## config.mk

```make
export PLATFORM = asap7
export DESIGN_NAME = hfg_norm_scheduler
export DESIGN_NICKNAME = d
export VERILOG_FILES = /design/src/rtl/hfg_norm_scheduler.sv
export SDC_FILE = /design/constraint.sdc
export NUM_CORES = 1
export LEC_CHECK = 0
export BUFFER_PORTS_ARGS = -buffer_cell BUFx2_ASAP7_75t_R
export CAP_MARGIN = 20
export CORE_UTILIZATION = 30
export CORNER = TC
export CTS_CLUSTER_DIAMETER = 25
export DETAILED_ROUTE_END_ITERATION = 8
export GPL_TIMING_DRIVEN = 0
export PLACE_DENSITY = 0.52
export REMOVE_ABC_BUFFERS = 1
export SLEW_MARGIN = 10
export SYNTH_ARGS = -nofsm -noshare
export SYNTH_HDL_FRONTEND = slang
export SYNTH_SLANG_ARGS = --single-unit
```

## constraint.sdc

```tcl
# times in ps, capacitances in fF
create_clock -name iClk -period 440 [get_ports iClk]
set_input_delay 44 -clock iClk [delete_from_list [all_inputs] [get_ports iClk]]
set_output_delay 44 -clock iClk [all_outputs]
set_load 1 [all_outputs]
```

## src/rtl/hfg_norm_scheduler.sv

```systemverilog
// hfg_norm_scheduler: round-robin sharing of one fixed-latency normalization unit, with tag re-alignment and a credit-guarded result FIFO.
// Defining HFG_SCHED_STATS_EN adds per-requester saturating grant counters on oGrant_Count.
module hfg_norm_scheduler #(
  parameter int NUM_REQ      = 4,
  parameter int REQ_W        = 2,
  parameter int NORM_LATENCY = 2,
  parameter int FIFO_DEPTH   = 4
) (
  input  logic                   iClk,
  input  logic                   iReset_n,
  input  logic                   iEnable,
  input  logic [NUM_REQ-1:0]     iReq_Valid,
  input  logic [NUM_REQ*21-1:0]  iReq_Pre_Feature,
  output logic [NUM_REQ-1:0]     oReq_Ready,
  output logic [20:0]            oNorm_Pre_Feature,
  input  logic [31:0]            iNorm_Feature,
  output logic                   oRes_Valid,
  output logic [REQ_W-1:0]       oRes_Id,
  output logic [31:0]            oRes_Feature,
  input  logic                   iRes_Ready,
  output logic                   oBusy
`ifdef HFG_SCHED_STATS_EN
  ,
  output logic [NUM_REQ*16-1:0]  oGrant_Count
`endif
);
  localparam int STAGES = NORM_LATENCY + 1;
  localparam int AW     = $clog2(FIFO_DEPTH);
  localparam int CW     = AW + 1;
  localparam int FW     = $clog2(STAGES + 1);
  localparam int SW     = CW + FW;
  typedef enum logic [1:0] {IDLE, RUN, DRAIN} state_t;
  state_t state, state_nx;
  logic [REQ_W-1:0] ptr, gnt_id, cand;
  logic gnt, has_credit, push, pop, drained;
  logic [STAGES-1:0] tag_v;
  logic [REQ_W-1:0] tag_id [STAGES];
  logic [FW-1:0] in_flight;
  logic [CW-1:0] fifo_count;
  logic [AW-1:0] wr_ptr, rd_ptr;
  logic [REQ_W+31:0] mem [FIFO_DEPTH];

  always_comb begin
    in_flight = '0;
    for (int i = 0; i < STAGES; i++) in_flight = in_flight + FW'(tag_v[i]);
  end

  // Every issue still in the unit owns a FIFO slot, so the unit can never be stalled.
  assign has_credit = SW'(fifo_count) + SW'(in_flight) < SW'(FIFO_DEPTH);
  assign drained    = in_flight == '0 && fifo_count == '0;

  // Scan from the farthest candidate back to ptr so the closest valid one wins.
  always_comb begin
    gnt    = 1'b0;
    gnt_id = '0;
    cand   = '0;
    for (int i = NUM_REQ - 1; i >= 0; i--) begin
      cand = REQ_W'((int'(ptr) + i) % NUM_REQ);
      if (iReq_Valid[cand]) begin
        gnt    = 1'b1;
        gnt_id = cand;
      end
    end
    gnt = gnt && state == RUN && has_credit;
  end

  assign oReq_Ready = gnt ? NUM_REQ'(1) << gnt_id : '0;

  always_comb begin
    state_nx = state;
    if (iEnable) state_nx = RUN;
    else if (state == RUN || (state == DRAIN && !drained)) state_nx = DRAIN;
    else state_nx = IDLE;
  end

  assign push         = tag_v[STAGES-1];
  assign oRes_Valid   = fifo_count != '0;
  assign pop          = oRes_Valid && iRes_Ready;
  assign oRes_Id      = oRes_Valid ? mem[rd_ptr][REQ_W+31:32] : '0;
  assign oRes_Feature = oRes_Valid ? mem[rd_ptr][31:0] : '0;
  assign oBusy        = state != IDLE;

  always_ff @(posedge iClk or negedge iReset_n) begin
    if (!iReset_n) begin
      state             <= IDLE;
      ptr               <= '0;
      oNorm_Pre_Feature <= '0;
      tag_v             <= '0;
      for (int i = 0; i < STAGES; i++) tag_id[i] <= '0;
      fifo_count        <= '0;
      wr_ptr            <= '0;
      rd_ptr            <= '0;
    end else begin
      state     <= state_nx;
      tag_v     <= {tag_v[STAGES-2:0], gnt};
      tag_id[0] <= gnt_id;
      for (int i = 1; i < STAGES; i++) tag_id[i] <= tag_id[i-1];
      if (gnt) begin
        ptr               <= int'(gnt_id) == NUM_REQ - 1 ? '0 : gnt_id + 1'b1;
        oNorm_Pre_Feature <= iReq_Pre_Feature[int'(gnt_id)*21 +: 21];
      end
      if (push) wr_ptr <= wr_ptr + 1'b1;
      if (pop) rd_ptr <= rd_ptr + 1'b1;
      fifo_count <= fifo_count + CW'(push) - CW'(pop);
    end
  end

  // The last tag stage lines up with the unit output, so its id travels with the result.
  always_ff @(posedge iClk) begin
    if (push) mem[wr_ptr] <= {tag_id[STAGES-1], iNorm_Feature};
  end

  assert property (@(posedge iClk) disable iff (!iReset_n)
    !(push && !pop && fifo_count == CW'(FIFO_DEPTH)));

`ifdef HFG_SCHED_STATS_EN
  logic [15:0] grant_cnt [NUM_REQ];

  always_ff @(posedge iClk or negedge iReset_n) begin
    if (!iReset_n) begin
      for (int i = 0; i < NUM_REQ; i++) grant_cnt[i] <= '0;
    end else if (gnt && grant_cnt[gnt_id] != 16'hFFFF) begin
      grant_cnt[gnt_id] <= grant_cnt[gnt_id] + 16'd1;
    end
  end

  for (genvar k = 0; k < NUM_REQ; k++) begin : g_cnt
    assign oGrant_Count[16*k +: 16] = grant_cnt[k];
  end
`endif
endmodule

```

Yosys cells after proc, flatten, opt, wreduce, memory -nomap -nowiden
Memory sizes are Yosys's and may differ from the RTL's.
Index checks and enable logic that the tools add are counted.

storage, ports and cells
  memories kept = 1
  word-level logic and storage cells = 68
  RAM bits = 136
  bits in registers = 41

operators by class
  equality and inequality tests = 3
  order comparisons = 5
  shift-type cells = 2
  add/sub/neg operators = 11
  mux-type cells = 24
  reductions and logical operators = 11
  multipliers = 1

memory list
  memory  words  bits a word  rd ports  clocked after Yosys merged registers in  write ports  line  RTL
  mem     4      34           1         0                                        1            41    logic [REQ_W+31:0] mem [FIFO_DEPTH];

operator list
  operator               number
  $shiftx A84 B8 Y21     1
  $mux W32               1
  $mux W2                8
  $lt A2 B3 Y1 const B   4
  $mux W1                10
  $add A2 B1 Y2 const B  4
  $bmux W1 S2            4
  $mul A2 B5 Y7 const B  1
  $logic_and A1 B1 Y1    5
  $add A2 B2 Y2 const B  2
  $add A3 B2 Y4          1
  $eq A2 B1 Y1 const B   2
  $lt A4 B3 Y1 const B   1
  $mux W4                1
  $shl A1 B2 Y4 const A  1
  $add A3 B1 Y3          1
  $logic_not A3 Y1       1
  $reduce_bool A3 Y1     1
  $sub A3 B1 Y3          1
  $add A1 B1 Y2          1
  $add A2 B1 Y2          1
  $eq A2 B2 Y1 const B   1
  $logic_not A2 Y1       1
  $reduce_bool A2 Y1     1
  other kinds (2)        2

Logic depth before layout (Yosys ltp)
  depth in word-level cells = 10
  mapped depth = 8
  depth with buffers taken out = 8

Worst setup path before layout
OpenSTA, ideal clock, no wires.

  path kind = reg2out
  start = reg fifo_count[0]
  end = out oReq_Ready[2]
  slack = 144.0 ps
  arrival time = 252.0 ps
  path buffers = 2
  stages on the path, launching flop included = 8
  required time = 396.0 ps
  cells stage by stage = DFFASRHQNx1 -> OA21x2 -> OR3x1 -> OA211x2 -> BUFx6f -> AND2x4 -> BUFx6f -> AND2x2

between the ends
  cells in the longest elaborated chain, start to end = 4

RTL lines
  what                    line  RTL
  start, declared         39    logic [CW-1:0] fifo_count;
  start signal, assigned  104   fifo_count <= fifo_count + CW'(push) - CW'(pop);
  $add A3 B2 Y4           49    assign has_credit = SW'(fifo_count) + SW'(in_flight) < SW'(FIFO_DEPTH);
  $lt A4 B3 Y1            49
  $logic_and A1 B1 Y1     64    gnt = gnt && state == RUN && has_credit;
  $mux W4                 67    assign oReq_Ready = gnt ? NUM_REQ'(1) << gnt_id : '0;
  end, declared           14    output logic [NUM_REQ-1:0] oReq_Ready,

No other way between the ends.

Worst setup path in the final report
  start = reg fifo_count[0]
  end = out oReq_Ready[1]

Same word-level chain as after synthesis.

==> run metrics <==
share of layout cells above drive strength 1=0.4062; final worst path period need=424.9 ps; setup skew after layout=between 5 and 6 ps; largest stage delay on the critical path=81 ps; Worst slew margin=0.4224; synthesized area per cell=0.1292 um2; post-synthesis compound-gate area fraction=0.2837; cell row count=75; leakage power=0.1300 uW; DRC violations left=0; Routed WL per cell=2.028 um; area of the mapped netlist=between 100 and 150 um2; Yosys warning total=1; Hold Worst Slack=3.277 ps; Mapped Cells=around 1000; sequential area share after synthesis=0.4388; power consumption=2874 uW; transition time at the pin with the least slew margin=around 180 ps; critical-path maximum fanout=10; largest net degree at the start of global routing=42; VDD IR max=about 0.0041 V; antenna cells=0; post-synthesis share of cell area spent on and, or, nand and nor gates=0.1793; number of buffers added by the clock tree synthesis step=17; Total Routing Usage GR=0.07163; number of violations of the max-capacitance limit=0; DR vias=9470; dominant combinational cell family by area after synthesis=compound AO/OA/AOI/OAI gates; RSZ-0062 raised after global routing=no; Clock Tree Root=BUFx4; die boundary height=22.48 um; FMAX=2.354 GHz; worst-skew pair later-pin latency=approximately 90 ps; area inside the core boundary=413.3 um2; die width=approximately 22 um; area share of xor/xnor cells in the synthesized design=0.008924; total number of nets in the final design=about 1400; H-tree level count=4; cells along the critical path=OA21x2 > OR3x1 > OA211x2 > BUFx3 > AND2x2 > BUFx2; number of failing setup endpoints in the final timing report=0; vias in the first global route=~8700; Buf+Inv Stages, Crit Path=2; Hold/Removal Path Class=input port to async pin; clock tree from TritonCTS=done; clock-pin slew reported for the worst setup and hold paths after clock tree synthesis=17 ps; total length of routed wires=2975 um; worst setup path category=flop to output pin; post-synthesis register bit count=177; result of the run=complete, no violations; sum of negative setup slack=0 ps; critical path arrival=381 ps; GPL Wtd Cong=0.5527; category of cells accounting for the largest share of critical-path delay=compound AO/OA/AOI/OAI gates; Ports=185; HPWL reported at the end of detailed placement=1999 um; required time of the critical path=396 ps; synthesized-area fraction occupied by adder cells=0.002666; initial standard-cell utilization of the core=0.3043; # port buffers=around 180; power density over the cells=between 15000 and 20000 nW/um2; full die area=roughly 510 um2; detailed-router iteration count before antenna repair=4; startpoint type of the worst setup path=flop; Longest Clk Path Bufs=2; final hold violation count=0; type of destination of the critical path=output pin; remaining antenna violation count after routing=0; clk sinks=177; via count normalized by instance count=between 6 and 7; number of DRC markers after the initial detailed-route iteration=227; max-slew violation count=0; synthesis-to-layout area growth=27.69%; synth unique cells=30; crit path max-delay cell type=DFFASRHQNx1; Congestion Overflow GR=0; final period utilization=0.9656; first-pass GRT wire length=4583 um; fraction of the core area covered by cells at the end of the flow=0.3886
==> layout make-up <==
type | instances | area (um2)
tie cells | 41 | 1.793
clock buffers | 27 | 5.147
clock inverters | 5 | 0.6124
flip-flops and latches | 177 | 55.20
well taps | 150 | 4.374
inverters | 113 | 4.943
repair buffers | 344 | 28.29
fillers | 2084 | 252.7
multi-input cells | 610 | 60.27
==> cell families after synthesis <==
kind of cell    after synthesis
buf+inv                     190
xor+xnor                      7
flops                       177
compound gates              341
fa+ha+maj                     2
simple gates                256
other cells                   1
==> Yosys cell counts <==
library cell  count  share of area
DFFASRHQNx1      41           0.12
OAI21x1           3         0.0028
XNOR2x2           6         0.0076
OR2x2             1        0.00070
XOR2x2            1         0.0013
AND2x4            1         0.0012
OA22x2            1         0.0012
AO32x1            1        0.00093
OR4x1             1        0.00081
AO22x1           21          0.022
NAND2x1          82          0.057
OA21x2           47          0.038
DFFHQNx1        136           0.32
TIEHIx1           1        0.00035
BUFx2            69          0.040
AND4x1            1        0.00081
AND3x1            9         0.0063
AO221x1          22          0.025
NAND3x1           1         0.0013
NOR2x1          152           0.11
INVx1           113          0.039
FAx1              1         0.0016
BUFx3             5         0.0035
AO21x1          150           0.10
OA211x2          92          0.085
BUFx6f            3         0.0035
MAJx2             1         0.0010
AOI21x1           4         0.0037
OR3x1             2         0.0014
AND2x2            6         0.0042
==> path summary, 6_finish.rpt <==
path                                    start                    end  slack, ps  depth (start not counted)
worst max-delay path            fifo_count[0]          oReq_Ready[1]         15                          6
worst min register to register      tag_id[4]              tag_id[2]         43                          1
max in group asynchronous            iReset_n   oNorm_Pre_Feature[3]        391                          2
worst max register to register  fifo_count[1]          fifo_count[2]        100                          9
worst min-delay path                 iReset_n  oNorm_Pre_Feature[14]          3                          2
min in group iClk                     iEnable               state[0]          8                          4
==> per-layer routing <==
layer  track usage  up-vias  wire length [um]
M6               0        0                 0
M4         0.04194       64               330
M2          0.1564     5063              1204
M7               0        -                 0
M5         0.01571        0                56
M3          0.1376      456              1383
M1               -     3887                 -
==> metrics by stage <==
stage	instance area, um2	std cells	worst slack (ps)
after floorplan	121.6	937	-206.0
after global placement	139.4	1271	-355.5
after detailed placement	145.3	1309	23.75
after CTS	160.1	1461	-32.71
after global routing	160.6	1467	1.437
final	160.6	1467	15.13
==> placed cells by master (no fill, tap or decap), types with 4 or more instances in the layout <==
cell and count:
OA211x2 94, INVx1 114, AO21x1 150, BUFx2 298
OA21x2 47, DFFASRHQNx1 41, OAI21x1 5, BUFx3 11
BUFx6f 33, BUFx4f 4, DFFHQNx1 136, NOR2x1 152
BUFx10 22, AND2x2 6, AND3x1 9, AOI21x1 4
AO221x1 21, XNOR2x2 6, TIEHIx1 41, NAND2x1 81
AO22x1 21
==> power by group <==
group          total (uW)  switching, uW  internal (uW)
sequential           1050            177            876
combinational        1400            590            806
clock                 424            181            243
total                2870            949           1930
==> state kept, by name (all words and copies together) (netlist names) <==
register,flops
rd_ptr,2
tag_id,6
wr_ptr,2
tag_v,3
oNorm_Pre_Feature,21
fifo_count,3
mem,136
ptr,2
state,2
==> what timing repair did <==
item | 4_1_cts | 5_1_grt
cloned | 3 | 1
setup endpoints to repair | 38 | 12
setup buffers | 7 | 5
pin swaps | 2 | 2
resized for setup | 1 | 2
hold buffers | 111 | 1
hold endpoints to repair | 194 | 1
Note: power is estimated with default switching activity, not from simulation.
